===== src/rtl/mult_div_seq.sv =====
// Iterative signed multiply/divide engine that backs the HI/LO registers.
// A single 2*WIDTH accumulator is shared by both operations. For MULT it is a
// shift-add over the multiplier bits. For DIV it performs restoring division,
// with the remainder in the upper half and the quotient shifting into the
// lower half. Signs are stripped in PREP and restored in FIX, so RUN only
// ever works on unsigned magnitudes.
module mult_div_seq #(
   parameter int unsigned WIDTH = 32
) (
   input  logic             clk,
   input  logic             reset,
   input  logic             start,
   input  logic             op,
   input  logic [WIDTH-1:0] a,
   input  logic [WIDTH-1:0] b,
   output logic             busy,
   output logic             done,
   output logic             div_zero,
   output logic [WIDTH-1:0] hi,
   output logic [WIDTH-1:0] lo
);

   localparam int unsigned CW = $clog2(WIDTH + 1);

   typedef enum logic [2:0] {
      StIdle = 3'd0,
      StPrep = 3'd1,
      StRun  = 3'd2,
      StFix  = 3'd3,
      StDone = 3'd4
   } state_t;

   state_t state_q, state_d;

   // Operands and sign flags captured when a request is accepted
   logic             op_q;
   logic [WIDTH-1:0] a_q;
   logic [WIDTH-1:0] b_q;
   logic             sign_q;   // product sign (MULT) or quotient sign (DIV)
   logic             rsign_q;  // remainder sign: follows the dividend
   logic             dz_q;

   // Iteration state
   logic [CW-1:0]      cnt_q;
   logic [WIDTH-1:0]   m_q;    // multiplicand or divisor magnitude
   logic [2*WIDTH-1:0] acc_q;

   // Architectural results
   logic [WIDTH-1:0] hi_q;
   logic [WIDTH-1:0] lo_q;

   // Magnitudes; the wrap of -(-2^(W-1)) gives the correct unsigned value
   logic [WIDTH-1:0] a_mag;
   logic [WIDTH-1:0] b_mag;
   logic             b_is_zero;

   // One iteration of each algorithm
   logic [WIDTH:0]     mult_sum;
   logic [2*WIDTH-1:0] mult_acc;
   logic [WIDTH:0]     div_shift;
   logic               div_ge;
   logic [WIDTH-1:0]   div_rem;
   logic [2*WIDTH-1:0] div_acc;
   logic [2*WIDTH-1:0] step_acc;

   // Sign-corrected results presented to HI/LO in FIX
   logic [2*WIDTH-1:0] prod_fix;
   logic [WIDTH-1:0]   quot_fix;
   logic [WIDTH-1:0]   rem_fix;
   logic [WIDTH-1:0]   hi_fix;
   logic [WIDTH-1:0]   lo_fix;

   // Operand magnitudes and the divide-by-zero detect
   always_comb begin
      a_mag     = a_q[WIDTH-1] ? (~a_q + 1'b1) : a_q;
      b_mag     = b_q[WIDTH-1] ? (~b_q + 1'b1) : b_q;
      b_is_zero = (b_q == '0);
   end

   // Single shift-add / restoring-divide step on the shared accumulator
   always_comb begin
      // MULT: add the multiplicand into the upper half when the current
      // multiplier bit is set, then shift the whole accumulator right,
      // including the carry.
      if (acc_q[0]) begin
         mult_sum = {1'b0, acc_q[2*WIDTH-1:WIDTH]} + {1'b0, m_q};
      end else begin
         mult_sum = {1'b0, acc_q[2*WIDTH-1:WIDTH]};
      end
      mult_acc = {mult_sum, acc_q[WIDTH-1:1]};

      // DIV: shift the next dividend bit into a W+1 bit partial remainder,
      // so 2*rem+1 never overflows. The divisor is then subtracted only if
      // it fits.
      div_shift = {acc_q[2*WIDTH-1:WIDTH], acc_q[WIDTH-1]};
      div_ge    = (div_shift >= {1'b0, m_q});
      if (div_ge) begin
         div_rem = WIDTH'(div_shift - {1'b0, m_q});
      end else begin
         div_rem = div_shift[WIDTH-1:0];
      end
      div_acc = {div_rem, acc_q[WIDTH-2:0], div_ge};

      step_acc = op_q ? div_acc : mult_acc;
   end

   // Sign fix-up; all negations wrap mod 2^W (or 2^2W for the product)
   always_comb begin
      prod_fix = sign_q ? (~acc_q + 1'b1) : acc_q;
      quot_fix = sign_q ? (~acc_q[WIDTH-1:0] + 1'b1) : acc_q[WIDTH-1:0];
      rem_fix  = rsign_q ? (~acc_q[2*WIDTH-1:WIDTH] + 1'b1) : acc_q[2*WIDTH-1:WIDTH];
      if (op_q) begin
         hi_fix = rem_fix;
         lo_fix = quot_fix;
      end else begin
         hi_fix = prod_fix[2*WIDTH-1:WIDTH];
         lo_fix = prod_fix[WIDTH-1:0];
      end
   end

   // Sequencer next-state logic
   always_comb begin
      state_d = state_q;
      unique case (state_q)
         StIdle: if (start) state_d = StPrep;
         // A divide by zero skips RUN and FIX, so HI/LO stay untouched
         StPrep: state_d = (op_q && b_is_zero) ? StDone : StRun;
         StRun:  if (cnt_q == CW'(1)) state_d = StFix;
         StFix:  state_d = StDone;
         StDone: state_d = StIdle;
         default: state_d = StIdle;
      endcase
   end

   // Status outputs decoded from the current state
   always_comb begin
      busy     = (state_q == StPrep) || (state_q == StRun) || (state_q == StFix);
      done     = (state_q == StDone);
      div_zero = (state_q == StDone) && dz_q;
      hi       = hi_q;
      lo       = lo_q;
   end

   // Sequencer state register
   always_ff @(posedge clk) begin
      if (reset) begin
         state_q <= StIdle;
      end else begin
         state_q <= state_d;
      end
   end

   // Operand capture, iteration datapath and result registers
   always_ff @(posedge clk) begin
      if (reset) begin
         op_q    <= 1'b0;
         a_q     <= '0;
         b_q     <= '0;
         sign_q  <= 1'b0;
         rsign_q <= 1'b0;
         dz_q    <= 1'b0;
         cnt_q   <= '0;
         m_q     <= '0;
         acc_q   <= '0;
         hi_q    <= '0;
         lo_q    <= '0;
      end else begin
         unique case (state_q)
            StIdle: begin
               if (start) begin
                  op_q    <= op;
                  a_q     <= a;
                  b_q     <= b;
                  sign_q  <= a[WIDTH-1] ^ b[WIDTH-1];
                  rsign_q <= a[WIDTH-1];
                  dz_q    <= 1'b0;
               end
            end
            StPrep: begin
               cnt_q <= CW'(WIDTH);
               dz_q  <= op_q && b_is_zero;
               if (op_q) begin
                  // Dividend starts in the low half, remainder starts at zero
                  m_q   <= b_mag;
                  acc_q <= {{WIDTH{1'b0}}, a_mag};
               end else begin
                  // Multiplier starts in the low half and is consumed LSB first
                  m_q   <= a_mag;
                  acc_q <= {{WIDTH{1'b0}}, b_mag};
               end
            end
            StRun: begin
               cnt_q <= cnt_q - CW'(1);
               acc_q <= step_acc;
            end
            StFix: begin
               hi_q <= hi_fix;
               lo_q <= lo_fix;
            end
            StDone: begin
               cnt_q <= '0;
            end
            default: begin
               cnt_q <= '0;
            end
         endcase
      end
   end

endmodule


===== config.mk =====
export PLATFORM = ihp-sg13g2
export DESIGN_NAME = mult_div_seq
export DESIGN_NICKNAME = d
export VERILOG_FILES = /design/src/rtl/mult_div_seq.sv
export SDC_FILE = /design/constraint.sdc
export NUM_CORES = 1
export LEC_CHECK = 0
export BUFFER_PORTS_ARGS = -buffer_cell sg13g2_buf_2
export CAP_MARGIN = 30
export CORE_MARGIN = 22
export CORE_UTILIZATION = 25
export CTS_BUF_LIST = sg13g2_buf_2 sg13g2_buf_4 sg13g2_buf_8
export CTS_CLUSTER_SIZE = 8
export DETAILED_ROUTE_END_ITERATION = 7
export PLACE_DENSITY = 0.44
export SYNTH_ARGS = -nofsm -noshare
export SYNTH_HDL_FRONTEND = slang
export SYNTH_SLANG_ARGS = --single-unit
export TNS_END_PERCENT = 1

===== constraint.sdc =====
create_clock -name clk -period 2.45 [get_ports clk]
set_input_delay 0.245 -clock clk [delete_from_list [all_inputs] [get_ports clk]]
set_output_delay 0.245 -clock clk [all_outputs]
set_load 0.005 [all_outputs]

### After elaboration in Yosys (flattened, before gate mapping)

Cells that the tools add are included.

* register bits after elaboration: 237
* bits of input ports: 68
* output and inout port bits: 67
* word-level logic and storage cells: 66

* $add $sub $neg: 8
* $lt $le $gt $ge: 1
* equality and inequality tests: 7
* mux-type cells: 20
* bitwise logic cells: 6
* reductions and logical operators: 12

Operators by type and width (number)
* $mux W32: 9
* $add A32 B1 Y32 const B: 4
* $mux W64: 2
* $not A32 Y32: 4
* $pmux W64 S2: 1
* $add A64 B1 Y64 const B: 1
* $not A64 Y64: 1
* $add A32 B32 Y33: 1
* $ge A33 B32 Y1: 1
* $mux W33: 1
* $logic_not A32 Y1: 1
* $sub A32 B32 Y32: 1
* $pmux W6 S3: 1
* $pmux W3 S4: 1
* $mux W3: 3
* $eq A3 B2 Y1 const B: 2
* $eq A6 B1 Y1 const B: 1
* $reduce_and A2 Y1: 3
* $sub A6 B1 Y6 const B: 1
* $ne A2 B2 Y1 const B: 2
* $reduce_bool A2 Y1: 2
* $eq A3 B1 Y1 const B: 1
* $eq A3 B3 Y1 const B: 1
* $logic_not A3 Y1: 1
* other kinds (6): 8

### Depth between registers and ports, before layout

Gate-level depths: netlist of run 1.

* depth after elaboration: 5
* gate-level depth with buffers: 18
* depth with buffers taken out: 12

### Worst setup path after synthesis of run 1

OpenSTA, ideal clock, no wires.

* kind: reg2reg
* start point: register a_q[0]
* end point: register acc_q[30]
* library setup time: 0.126 ns
* data arrival time: 2.147 ns
* data required time: 2.324 ns
* setup slack: 0.177 ns
* cell stages (with the launch flop): 19
* buffers on the path: 6
* clock period less this slack: 2.273 ns
* cells stage by stage: dfrbpq_1 > buf_4 > or4_1 > buf_2 > nor4_2 > nand3b_1 > buf_2 > or4_1 > buf_4 > nand2b_1 > or4_1 > buf_2 > or4_1 > buf_1 > o21ai_1 > xnor2_1 > mux2_1 > nand2_1 > a21oi_1

* cells in the longest elaborated chain, start to end: 5

RTL lines
* from (decl): RTL line 37 `logic [WIDTH-1:0] a_q;`
* from (signal assigned): RTL line 157 `a_q <= '0;`
* from (signal assigned): RTL line 172 `a_q <= a;`
* $not A32 Y32: RTL line 75 `a_mag = a_q[WIDTH-1] ? (~a_q + 1'b1) : a_q;`
* $add A32 B1 Y32: RTL line 75
* $mux W32: RTL line 75
* $mux W32: RTL line 182 `if (op_q) begin`
* $pmux W64 S2: RTL line 168 `unique case (state_q)`
* to (signal assigned): RTL line 185 `acc_q <= {{WIDTH{1'b0}}, a_mag};`
* to (signal assigned): RTL line 189 `acc_q <= {{WIDTH{1'b0}}, b_mag};`
* to (signal assigned): RTL line 194 `acc_q <= step_acc;`
* to (decl): RTL line 46 `logic [2*WIDTH-1:0] acc_q;`

Every way passes these cells.
A chain may end at the register's enable or synchronous reset.

### Worst setup path in the final report of run 1

* start point: register acc_q[33]
* end point: register acc_q[62]

* cells in the longest elaborated chain, start to end: 4
* elaborated cells between the ends (all ways): 7
* those cells by class: add/sub (2); order compare (1); mux (4)

RTL lines
* $add A32 B32 Y33, or another cell as far along: RTL line 86 `mult_sum = {1'b0, acc_q[2*WIDTH-1:WIDTH]} + {1'b0, m_q};`
* $mux W33 / $mux W32 (equally long branches): RTL line 85, 97
* $mux W64 (*): RTL line 104 `step_acc = op_q ? div_acc : mult_acc;`
* $pmux W64 S2 (*): RTL line 168

Mark *: on every way between the ends. The rest lies on a longest branch, timed or not.

==> metrics list, run 1 <==
- CTS root buffer: buf_8
- The flow ran to the end, and the final reports show no timing, DRC or antenna violations.
* RR Endpoint: acc_q[62]$_SDFFE_PP0P_
* Fraction of the cycle the final worst path needs: 0.943
* Maximum clock frequency: 0.433 GHz
- Cell-by-cell listing of the critical path: a22oi_1 > o21ai_1 > a21o_1 > a221oi_1 > or4_1 > a21o_1 > a221oi_1 > buf_1 > a221oi_1 > mux2_1 > xnor2_1 > nand2_1 > nand4_1
- DRC errors left: 0
- Before antenna repair, the detailed router went through 5 iterations.
* Maximum number of pins on one net before global-route repair: 9
- Power spread over the standard cell area amounts to 295 nW/um2.
- Post-synthesis area per instance: between 10 and 15 um2
- For this run, the number of Yosys warnings is 1.
- Master of the slowest instance on the critical path: a221oi_1
- Launching element type of the critical path: flop
* Final hold violation count: 0
* RSZ-0062 raised after global routing: yes
- Summed over all layers, the global routing overflow is 0.
- The worst-case IR drop observed on VDD is around 15 mV.
- Clock tree skew after final layout: between 0.02 and 0.025 ns
* Number of max-cap violations: 0
* Synthesized netlist cell count: 2,514
* Gate family responsible for the most delay along the worst path: compound AO/OA/AOI/OAI gates
- In this run, distinct cell masters in the synthesized netlist total 35.
- Cells on Worst Hold Path: 3
- In this run the core area contains 95 standard-cell rows.
* Path depth of the worst reg2reg path: 13
- After clock tree synthesis, the clock-pin slew on the worst setup and hold paths is 0.04 ns.
- Clock latency on the worst-skew pair, taken at its later pin, is 0.32 ns.
- The die is 407 um wide.
* Worst setup path endpoint: acc_q[62]$_SDFFE_PP0P_
- Critical path fanouts, max: 6
- Critical path data required time: 2.64 ns
* Arrival time worst endpoint: 2.50 ns
- Overall routed net length: ~92,000 um
- Total routing usage reported by global routing: 0.0714
- Counting buffers and inverters, the worst setup path is 13 cells deep.
- Cell accounting for the most synthesized area: dfrbpq_1
- Weighted congestion reported at the end of routability-driven placement: 0.511
* Number of setup violations in the final report: 0
- Layout cell share with drive strength beyond 1: 0.0808
* Tmin final: 2.31 ns
* Worst Setup Slack, final: 0.140 ns
* Diodes inserted: 0
- Antenna Violating Nets Remaining: 0
- Post-layout instance area: around 37,000 um2
- Setup slack at placement: between 0.1 and 0.15 ns
- The initial antenna violation count came to 0.
- CP Launch Point: acc_q[33]$_SDFFE_PP0P_
* Placed wire-length estimate: 76,100 um
- Metal4 wire length: 3090 um
* Max transition margin: 0.767
- Placed Area: 35,800 um2
* Vertical extent of the die: 407 um
- The H-tree was split into 3 levels.
- The worst register-to-register path begins at acc_q[33]$_SDFFE_PP0P_.
* Hold_ws: 0.102 ns
- The number of buffers and inverters on the critical path is 1.
- The number of clock buffers added by TritonCTS is 40.
- Core region area: 130,000 um2
* CTS sink count: 236
- Of the post-synthesis cell area, the dominant cell type holds 0.351.
- Number of pins with negative max-slew slack in the final report: 0
* Buffers on Ports: approximately 130
* Wire length on Metal3: 43,300 um
- Cell area after synthesis: roughly 33,000 um2
- The layout has 9,113 filler cells.
- At the end of the flow, the number of nets in the layout was 2,996.
- The clock passes through at most 3 buffers.
- The floorplan step defined a die boundary enclosing 166,000 um2.
- After synthesis, the cell types taking the most area are dfrbpq_1 (35%), nand2_1 (8.0%), a21oi_1 (7.3%), xnor2_1 (6.2%), buf_1 (6.0%).
- Pins over their fanout limit: 0
* Number of global-route vias before repair: 18,200
- In the final layout, the multi-input gates occupy 18,500 um2.
- Area used by sequential logic in the layout: 11,600 um2
- The routed layout has around 18,000 vias.
- Share of synthesized area occupied by flip-flops and latches: 0.351
- The highest layer touched by signal routing is Metal5.
- For this design the static power due to leakage is around 6000 nW.
- between 100 and 150 I/O pins were placed.
- Initial Util: 0.253
- The detailed router finished its first iteration with 768 violations.
- In this run the register-to-register setup slack is roughly 0.14 ns.
* Critical path's largest stage delay: 0.24 ns
* Via count normalized by instance count: 6.05
* Area growth, synth to finish: 12.0%
* Worst-margin pin slew: between 0.5 and 0.6 ns
* Metal2 wire length: 45,000 um
- Number of well-tap cells placed: 0
- Wire length of the first global-routing pass: ~140,000 um
- STA classifies the critical path endpoint as a flop.
* Critical Path Most Common Cell: a221oi_1
* Number of synthesized register bits: 236
- Critical setup path kind: flop to flop
- Classification of the worst-slack hold path: primary input to flop
- After detailed routing, the average wire length per cell comes to 31.3 um.
* Clock tree from TritonCTS: built
## where the power goes
part | switching, mW | internal, mW
logic | 1.70 | 1.12
clock network | 1.12 | 1.30
registers | 0.160 | 5.49
## cell usage in the layout, fill, tap and decap left out, drive strengths merged, types with 41 or more instances in the layout
cell      n
buf     503
xor2     70
mux2     50
nor3     92
nand2b   54
a22oi    68
nand2   363
a21oi   271
nor2b    41
o21ai   186
tiehi   236
nand3    59
or2      47
and2     47
xnor2   141
inv      66
nor2    236
dfrbpq  236
## area by class of cell
cell class	instances	area share
clock buffer	43	0.0275
clock inverter	4	0.000688
inverter	62	0.00914
multi-input combinational	1892	0.502
sequential	236	0.313
tie	236	0.0464
timing repair buffer	460	0.101
## kinds of logic after synthesis
logic type,Yosys count,share of synthesized area
simple gates,1050,0.269
compound gates,581,0.172
buf+inv,385,0.0882
flops,236,0.351
xor+xnor,211,0.0929
mux,50,0.0275
other cells,1,0.000220
## metal layers
metal,vias to the layer above,GRT usage
Metal2,8153,0.163
Metal1,9159,-
Metal5,-,0.000307
Metal4,26,0.00271
Metal3,415,0.123
## worst min path at each step
| stage | start | to | slack (ns) |
|---|---|---|---|
| floorplan | b_q[26]$_SDFFE_PP0P_ | b_q[26]$_SDFFE_PP0P_ | 0.28 |
| CTS | b[11] | b_q[11]$_SDFFE_PP0P_ | 0.05 |
| finish | a[29] | a_q[29]$_SDFFE_PP0P_ | 0.10 |
| global placement | hi[9]$_SDFFE_PP0P_ | hi[9]$_SDFFE_PP0P_ | 0.29 |
| global route | b[11] | b_q[11]$_SDFFE_PP0P_ | 0.05 |
| detailed placement | lo[0]$_SDFFE_PP0P_ | lo[0]$_SDFFE_PP0P_ | 0.29 |
## Yosys cell counts
master and n:
nor4_2 4, a21oi_1 267, nand2_1 363, buf_2 37, nand2b_1 54, buf_8 2
xor2_1 70, buf_1 271, or2_1 47, nor4_1 25, and3_1 12, xnor2_1 141
and2_1 47, or4_1 14, nor3_2 2, a21oi_2 4, nor2b_2 1, nand3b_1 15
mux2_1 50, a221oi_1 26, buf_16 1, and4_1 4, nor2_1 236, dfrbpq_1 236
nand4_1 12, or3_1 25, a22oi_1 68, nand3_1 59, a21o_1 30, nor2b_1 40
nor3_1 90, buf_4 12, inv_1 62, tiehi 1, o21ai_1 186
## sequential cells by signal, summed over array words and instances (netlist names), 3 cells and up
| signal | cells |
|---|---|
| a_q | 32 |
| b_q | 32 |
| m_q | 32 |
| acc_q | 64 |
| hi | 32 |
| cnt_q | 6 |
| state_q | 3 |
| lo | 32 |
## what timing repair did
item                                    CTS  global route
resized for setup                         0             7
hold endpoints to repair                  0             0
hold buffers                              0             0
endpoints found under the setup margin    0            35
setup buffers                             0             1
## through the flow
stage                     utilization  setup TNS, ns  instances  total power [mW]
after floorplan                     -              0       2749              7.59
after global placement          0.275              0       2885              8.49
after detailed placement        0.275              0       2885              8.51
after CTS                       0.283              0       2932              10.9
after global routing            0.283         -0.236       2933              11.4
final                           0.283              0       2933              10.9
## tightest hold or removal path: cells and delay by family
kind            cells  cell delay, ns
buf+inv             1            0.06
compound gates      1            0.05
simple gates        1            0.03
Note: power is estimated with default switching activity, not from simulation.
==> run 2, diff against run 1 <==
Settings changed: PLACE_DENSITY 0.44 to 0.39.
==> run 2 against run 1 <==
Sequential share of layout area is 0.072 points higher. Utilization hardly changed. Cell count down 0.20%. Combinational power hardly changed. Clock-buffer cell count down 1. Critical path type unchanged. Largest power group unchanged.
==> metrics list, run 2 (synthesis gave the netlist of run 1 again) <==
* Largest register by flop count: acc_q
* Most common library cell in the layout ignoring fill and taps: nand2_1
- Number of setup violations in the final report: 0 (unchanged)
- The minimum clock period after layout is 2.33 ns (+0.0184 ns).
* Sum of overflow across all layers after global routing: 0 (unchanged)
- Count of TritonRoute iterations in the first routing pass: 5 (unchanged)
- Tracing the worst setup path back leads to its startpoint at acc_q[37]$_SDFFE_PP0P_.
- Core region area: 130,000 um2 (unchanged)
- The average wire per cell in the routed design came to 32.4 um (+3.8%).
- Buffers on Ports: 134 (unchanged)
- Final hold violation count: 0 (unchanged)
* RSZ-0062 raised after global routing: yes
- The flip-flop count of the largest register after layout was 64 (unchanged).
* RR Endpoint: acc_q[56]$_SDFFE_PP0P_
* Master of the slowest instance on the critical path: a221oi_1
- Clock-pin slew on the worst setup and hold paths: 0.04 ns (about the same)
- Critical path data required time: 2.65 ns (about the same)
- Post-layout instance area: 36,900 um2 (-0.17%)
- TritonCTS built the clock tree.
- The critical path's largest stage delay is 0.29 ns (+0.05 ns).
- The path class of the tightest hold or removal check is primary input to flop.
- The worst max-slew margin expressed relative to the limit was 0.714 (-0.0531).
- Multi-input gate area: 18,600 um2 (+0.14%)
- Horiz. Die Dim: 407 um (unchanged)
- The pin count of the biggest net entering global routing came to 9 (unchanged).
* Layout Utilization: 0.283 (-0.000473)
* Cell-by-cell listing of the critical path: nor2b_1 > o21ai_1 > nand2_1 > a221oi_1 > a21oi_2 > o21ai_1 > nand3_1 > o21ai_1 > a21o_1 > buf_8 > buf_1 > or3_1 > nand3_1 > a21o_1
- The worst setup path is launched from a flop.
- Number of global-route vias before repair: 18,000 (-1.1%)
* Arrival time worst endpoint: 2.52 ns (+0.02 ns)
* Vertical extent of the die: 407 um (unchanged)
- Run status: finished clean
* Leakage: 5930 nW (+0.18%)
* Placed wire-length estimate: 79,400 um (+4.3%)
* Number of buffers created by CTS: 40 (unchanged)
- CTS sink count: 236 (unchanged)
- The number of antenna-violating nets in the routed design was 0 (unchanged).
* Worst-case vdd ir drop: 4.07 mV (-72%)
- The pre-CTS setup slack is 0.0291 ns (-0.0776 ns).
- Final-layout fill cell count: 9,093 (-0.22%)
- The worst setup skew after layout was 0.0177 ns (-0.00440 ns).
* Maximum clock frequency: 0.430 GHz (-0.79%)
- The startpoint identified for the worst hold timing path is b[24].
- The number of cells traversed by the worst register-to-register path came to 14 (+1).
* Number of buffers inserted for hold repair after clock tree synthesis: 0 (unchanged)
- Routed via count: 17,600 (-0.97%)
* Worst setup path endpoint: acc_q[56]$_SDFFE_PP0P_
- The maximum level of the CTS H-tree is 3 (unchanged).
- Total I/O pin count: 135 (unchanged)
- The root buffer cell chosen for the clock tree is buf_8.
- The overall routing resource usage was 0.0741 (+0.00269).
* Overall routed net length: 95,000 um (+3.6%)
- The well tap count is 0 (unchanged).
* Initial Util: 0.253 (unchanged)
- R2R Setup Slk: 0.12 ns (-0.02 ns)
- Antenna violations before repair: 0 (unchanged)
- Worst-skew pair later-pin latency: 0.32 ns (about the same)
- The final worst-path cycle share is 0.950 (+0.00751).
* Sum Neg Setup Slack: 0 ns (unchanged)
- Number of pins with negative max-slew slack in the final report: 0 (unchanged)
- The final-stage net count came to 2,989 (-0.23%).
- By instance count, the cell type seen most on the critical path is o21ai_1.
- Compared with the post-synthesis result, the final layout area differs by 11.8%.
- Number of max-cap violations: 0 (unchanged)
- The post-route total power is 10.9 mW (-0.20%).
* Placement Rows: 95 (unchanged)
* DRC errors left: 0 (unchanged)
- Power per cell area: 295 nW/um2 (about the same)
- STA classifies the critical path endpoint as a flop.
- Critical path fanouts, max: 8 (+2)
* Worst-margin pin slew: 0.717 ns (+0.133 ns)
* Drt initial violations: 861 (+12%)
- The ratio of routed vias to standard cells is 6.01 (-0.77%).
- Wire length of the first global-routing pass: 139,000 um (+2.4%)
- Weighted congestion reported at the end of routability-driven placement: 0.511 (+0.16%)
- Worst Setup Slack, final: 0.122 ns (-0.0184 ns)
* Worst r2r src: acc_q[37]$_SDFFE_PP0P_
- Diodes inserted: 0 (unchanged)
- Placed Area: 35,700 um2 (-0.29%)
- The area enclosed by the die boundary is 166,000 um2 (unchanged).
* Pins over their fanout limit: 0 (unchanged)
- The fraction of layout cells with a size suffix above 1 was 0.0793 (-0.00154).
- Leading cell types in the layout, fill and taps excluded: nand2_1 (363), buf_1 (290), a21oi_1 (265), nor2_1 (236), tiehi (236)
- CTS Buffer Depth: 3 (unchanged)
- Area used by sequential logic in the layout: 11,600 um2 (about the same)
- Critical setup path kind: flop to flop
[run 2: cell count changes in the layout (fill, tap and decap cells not counted), moves of 2 or more]
cell and delta:
dfrbpq_2 +4, nor4_2 +2, buf_2 -8, dfrbpq_1 -4, buf_1 +6, buf_4 -7
nor4_1 -2
[run 2: per-stage QoR]
step                      hold WS (ns)  cells
after detailed placement         0.288   2875
after global placement           0.289   2875
final                            0.104   2927
after floorplan                  0.278   2749
after CTS                       0.0383   2923
after global routing            0.0303   2927
[run 2: per-layer routing]
metal   up-vias  track usage  wire, um
Metal4        0      0.00139      2360
Metal5        -            0         0
Metal1     9145            -         -
Metal3      296        0.115     40700
Metal2     8139        0.187     52000
[run 2: how the worst min path moves through the flow]
stage,to,slack [ns],cells after the start
after global routing,b_q[24]$_SDFFE_PP0P_,0.03,3
after detailed placement,hi[17]$_SDFFE_PP0P_,0.29,2
after floorplan,b_q[26]$_SDFFE_PP0P_,0.28,2
after global placement,hi[9]$_SDFFE_PP0P_,0.29,2
final,b_q[24]$_SDFFE_PP0P_,0.10,3
after CTS,b_q[24]$_SDFFE_PP0P_,0.04,3
[run 2: critical path: cells and delay by family, from the launching register on]
family / cells / cell delay (ns)
AND/OR/NAND/NOR: 5 / 0.50
AO/OA/AOI/OAI: 7 / 1.24
buffers and inverters: 2 / 0.21
flip-flops: 1 / 0.25
[run 2: layout make-up]
class                           instances  area share
Tie cell                              236      0.0465
Sequential cell                       236       0.314
Multi-Input combinational cell       1892       0.503
Clock inverter                          6     0.00103
Inverter                               62     0.00915
Timing Repair Buffer                  453      0.0993
Clock buffer                           42      0.0269
[run 2: power by group]
| group | internal, mW | switching (mW) | total [mW] |
|---|---|---|---|
| clock | 1.28 | 1.14 | 2.42 |
| sequential | 5.49 | 0.172 | 5.66 |
| combinational | 1.12 | 1.67 | 2.79 |
[run 2: what timing repair did]
action	4_1_cts	5_1_grt
setup endpoints to repair	0	44
setup buffers	0	4
resized for setup	0	15
endpoints found under the hold margin	0	0
==> run 3, diff against run 2 <==
Settings changed: ABC_AREA set to 1.
==> run 3 against run 2 <==
The run now ends with negative setup slack unresolved. Synthesized area shrank 4.7%. Sequential cell count is the same. Sequential share of layout area shrank 0.97 points. Total power grew 23%. Clock power grew 4%.
==> metrics list, run 3 <==
- Gate family responsible for the most delay along the worst path: buffers and inverters
- H-tree depth: 3 (unchanged)
- The worst hold slack was 0.0992 ns (-0.00484 ns).
- The critical path's largest stage delay was 0.21 ns (-0.08 ns).
* Cell internal power dissipation: 9.07 mW (+15%)
- The wire length of the first global-routing pass is 133,000 um (-4.0%).
* Cell area after synthesis: 31,400 um2 (-4.7%)
- Non-filler instance count after layout: 3,264 (+12%)
- The largest driver fanout on the critical path came to 2 (-6).
- Synthesized netlist cell count: 2,448 (-2.6%)
- The transition time at the pin with the least slew margin is 0.513 ns (-0.203 ns).
- The overall routing resource usage came to 0.0730 (-0.00105).
- Largest register by flop count: acc_q
- The cell row count came to 93 (-2.1%).
- The number of max-fanout violations in the final report is 0 (unchanged).
* Sum of overflow across all layers after global routing: 0 (unchanged)
- On the critical path, the stage with the largest delay is an instance of dfrbpq_2.
* Tmin final: 3.69 ns (+1.37 ns)
- The XOR/XNOR share of the synthesized area came to 0.0753 (-0.0176).
* Post-placement cell count: 3,169 (+10%)
* Maximum number of pins on one net before global-route repair: 9 (unchanged)
- The final count of hold timing violations came to 0 (unchanged).
- Area used by sequential logic in the layout: 11,600 um2 (unchanged)
- The width of the die came to 398 um (-2.1%).
* CTS root buffer: buf_8
* Power, Total: 13.4 mW (+23%)
- Leakage: 5490 nW (-7.5%)
- Number of global-route vias before repair: 18,300 (+1.9%)
* Buffers on Ports: 134 (unchanged)
- RSZ-0062 raised after global routing: yes
- Number of buffers created by CTS: 41 (+2.5%)
- The clock transition time at the flip-flop clock pins of the worst setup and hold paths was 0.04 ns (about the same).
- The total count of max-transition violations in the final report was 0 (unchanged).
- The top-level port count came to 135 (unchanged).
- The average wire per cell in the routed design was 27.4 um (-15%).
- The final weighted congestion of routability-driven global placement was 0.505 (-1.2%).
- CTS Buffer Depth: 3 (unchanged)
* Psw: 4.28 mW (+44%)
* DRC errors left: 0 (unchanged)
* Metal2 wire length: 47,600 um (-8.4%)
- The flip-flop count of the largest register after layout was 64 (unchanged).
- The ratio of routed vias to standard cells was 5.44 (-9.4%).
* Max transition margin: 0.795 (+0.0811)
- Number of well-tap cells placed: 0 (unchanged)
- The power density normalized to cell area came to 351 nW/um2 (+19%).
- Ranked by instance count, the synthesized netlist is headed by nand2_1 (487), a21oi_1 (332), dfrbpq_1 (236).
- Initial Util: 0.252 (-0.000770)
* Sw Share: 0.320 (+0.0461)
- Overall routed net length: 89,500 um (-5.7%)
- Classification of the worst-slack hold path: primary input to flop
- The pre-CTS setup slack is -1.27 ns (-1.30 ns).
- Cell accounting for the most synthesized area: dfrbpq_1
- The quantity of hold-fixing buffers added after cts was 0 (unchanged).
* Fraction of the cycle the final worst path needs: 1.51 (+0.557)
* Total Nets Final: 3,326 (+11%)
- Area of the die: 159,000 um2 (-4.2%)
- Area growth, synth to finish: 21.1%
* Routed via count: 17,800 (+1.0%)
* Yosys Warn Count: 1 (unchanged)
* Prevailing post-synth register cell: dfrbpq_1
- Buffering stage count on the worst path with inverters included: 34 (+32)
- The number of antenna-violating nets in the routed design was 0 (unchanged).
- The unique cell type count in the Yosys netlist is 39 (+11%).
* Maximum clock frequency: 0.271 GHz (-37%)
- STA classifies the critical path startpoint as a flop.
- Critical Path Most Common Cell: buf_1
- Post-layout instance area: 38,000 um2 (+3.2%)
- The area taken by multi-input logic gates came to 16,300 um2 (-12%).
- The accumulated negative setup slack is -72.11 ns (-72.11 ns).
- Worst Setup Slack, final: -1.24 ns (-1.37 ns)
- The fraction of layout cells with a size suffix above 1 is 0.106 (+0.0267).
- Layout Utilization: 0.305 (+0.0225)
- The Metal4 layer wire length in the routed design was 1490 um (-37%).
- Leaving out fill and tap cells, the most frequent cells in the layout are buf_1 (571), nand2_1 (472), a21oi_1 (328), tiehi (236), inv_1 (234).
- The clock network latency to the later pin of the worst-skew pair was 0.32 ns (about the same).
* Arrival time worst endpoint: 3.88 ns (+1.36 ns)
- Fraction of power consumed by the clock network: 0.188 (-0.035)
* Fraction of the mapped netlist area in compound gates: 0.194 (+0.0218)
- Number of synthesized register bits: 236 (unchanged)
- Clock tree skew after final layout: 0.0141 ns (-0.00360 ns)
- The height of the die is 398 um (-2.1%).
- Sequential cell fraction of total power: 0.454 (-0.067)
* Drt initial violations: 732 (-15%)
- The combinational share of power came to 0.359 (+0.103).
- TritonCTS built the clock tree.
* Most common cell in the synthesized netlist: nand2_1
- Diodes inserted: 0 (unchanged)
* Mux share of post-synthesis cell area: 0.00809 (-0.0194)
- Leaving out fill and tap cells, the most frequent cell in the layout is buf_1.
- The total cell area at the placement stage was 36,400 um2 (+1.9%).
- The HPWL after detailed placement was 74,900 um (-5.6%).
- The critical path is of the flop to flop type.
- Wire length on Metal3: 40,400 um (-0.56%)
- The final reports fail on negative setup slack.
* Final-layout fill cell count: 8,740 (-3.9%)
- Run status: complete, but fails checks
- The TritonCTS sink count is 236 (unchanged).
* Kind of end point of the critical path: flop
- The fraction of post-synthesis cell area in the top cell type by area came to 0.368 (+0.0174).
* Worst-case vdd ir drop: 10.5 mV (+160%)
- The average size of a mapped cell came to 12.8 um2 (-2.2%).
- The portion of the post-synthesis area used by sequential elements came to 0.368 (+0.0174).
- Critical path data required time: 2.64 ns (about the same)
- Number of max-cap violations: 0 (unchanged)
- Count of TritonRoute iterations in the first routing pass: 5 (unchanged)
* Dominant combinational cell family by area after synthesis: simple AND/OR/NAND/NOR gates
- The simple-gate area share of the yosys netlist came to 0.235 (-0.0336).
- By area the synthesized netlist is led by dfrbpq_1 (37%), nand2_1 (11%), a21oi_1 (9.6%), o21ai_1 (6.5%), xnor2_1 (5.8%).
- Core region area: 125,000 um2 (-4.4%)
* Number of setup violations in the final report: 99 (+99)
- Antenna violations before repair: 0 (unchanged)
[run 3: changes by cell type after synthesis, moves of 40 or more]
cell     delta
nor2_1    -101
or2_1      -46
o21ai_1    +40
nand3_1   +110
nor3_1     -71
inv_1     +171
nand2_1   +124
buf_1      -96
a21oi_1    +65
and2_1     -45
[run 3: path summary, 6_finish.rpt]
kind / startpoint / endpoint / slack (ns) / depth (start not counted)
setup / recovery: acc_q[0]$_SDFFE_PP0P_ / lo[14]$_SDFFE_PP0P_ / -1.24 / 47
hold reg to reg: state_q[0]$_SDFFE_PP0P_ / state_q[0]$_SDFFE_PP0P_ / 0.28 / 1
hold / removal: b[24] / b_q[24]$_SDFFE_PP0P_ / 0.1 / 3
setup reg to reg: acc_q[0]$_SDFFE_PP0P_ / lo[14]$_SDFFE_PP0P_ / -1.24 / 47
[run 3: cell families after synthesis]
group / after synthesis
XOR/XNOR: 163
buffers and inverters: 471
multiplexers: 14
AO/OA/AOI/OAI: 643
flip-flops: 236
AND/OR/NAND/NOR: 920
other: 1
[run 3: power groups by stage]
stage | combinational (mW) | clock, mW | sequential, mW
2_1_floorplan | 2.92 | 0 | 5.96
3_3_place_gp | 4.50 | 0 | 6.12
3_5_place_dp | 4.50 | 0 | 6.12
4_1_cts | 4.73 | 2.57 | 6.07
5_1_grt | 5.40 | 2.74 | 6.10
6_report | 4.79 | 2.51 | 6.06
[run 3: layout make-up]
cell class | instances | area share
clock buffer | 44 | 0.0273
clock inverter | 5 | 0.000954
inverter | 246 | 0.0363
multi-input combinational | 1740 | 0.428
sequential | 236 | 0.304
tie | 236 | 0.0450
timing repair buffer | 757 | 0.158
[run 3: worst reg2reg max path: cells and delay by family (launching register included)]
| family | cells | stage delay [ns] |
|---|---|---|
| compound gates | 1 | 0.07 |
| xor+xnor | 1 | 0.12 |
| simple gates | 11 | 0.98 |
| buf+inv | 34 | 2.19 |
| flops | 1 | 0.21 |
[run 3: per-layer routing]
layer / share of wire / vias up / global-route usage
Metal1: - / 9530 / -
Metal2: 0.53 / 7963 / 0.175
Metal3: 0.45 / 262 / 0.121
Metal4: 0.017 / 0 / 0.000743
Metal5: 0 / - / 0
[run 3: what timing repair did]
| action | CTS | global route |
|---|---|---|
| setup buffers | 43 | 6 |
| gates resized for setup | 24 | 31 |
| pin swaps | 11 | 16 |
| setup endpoints to repair | 102 | 108 |
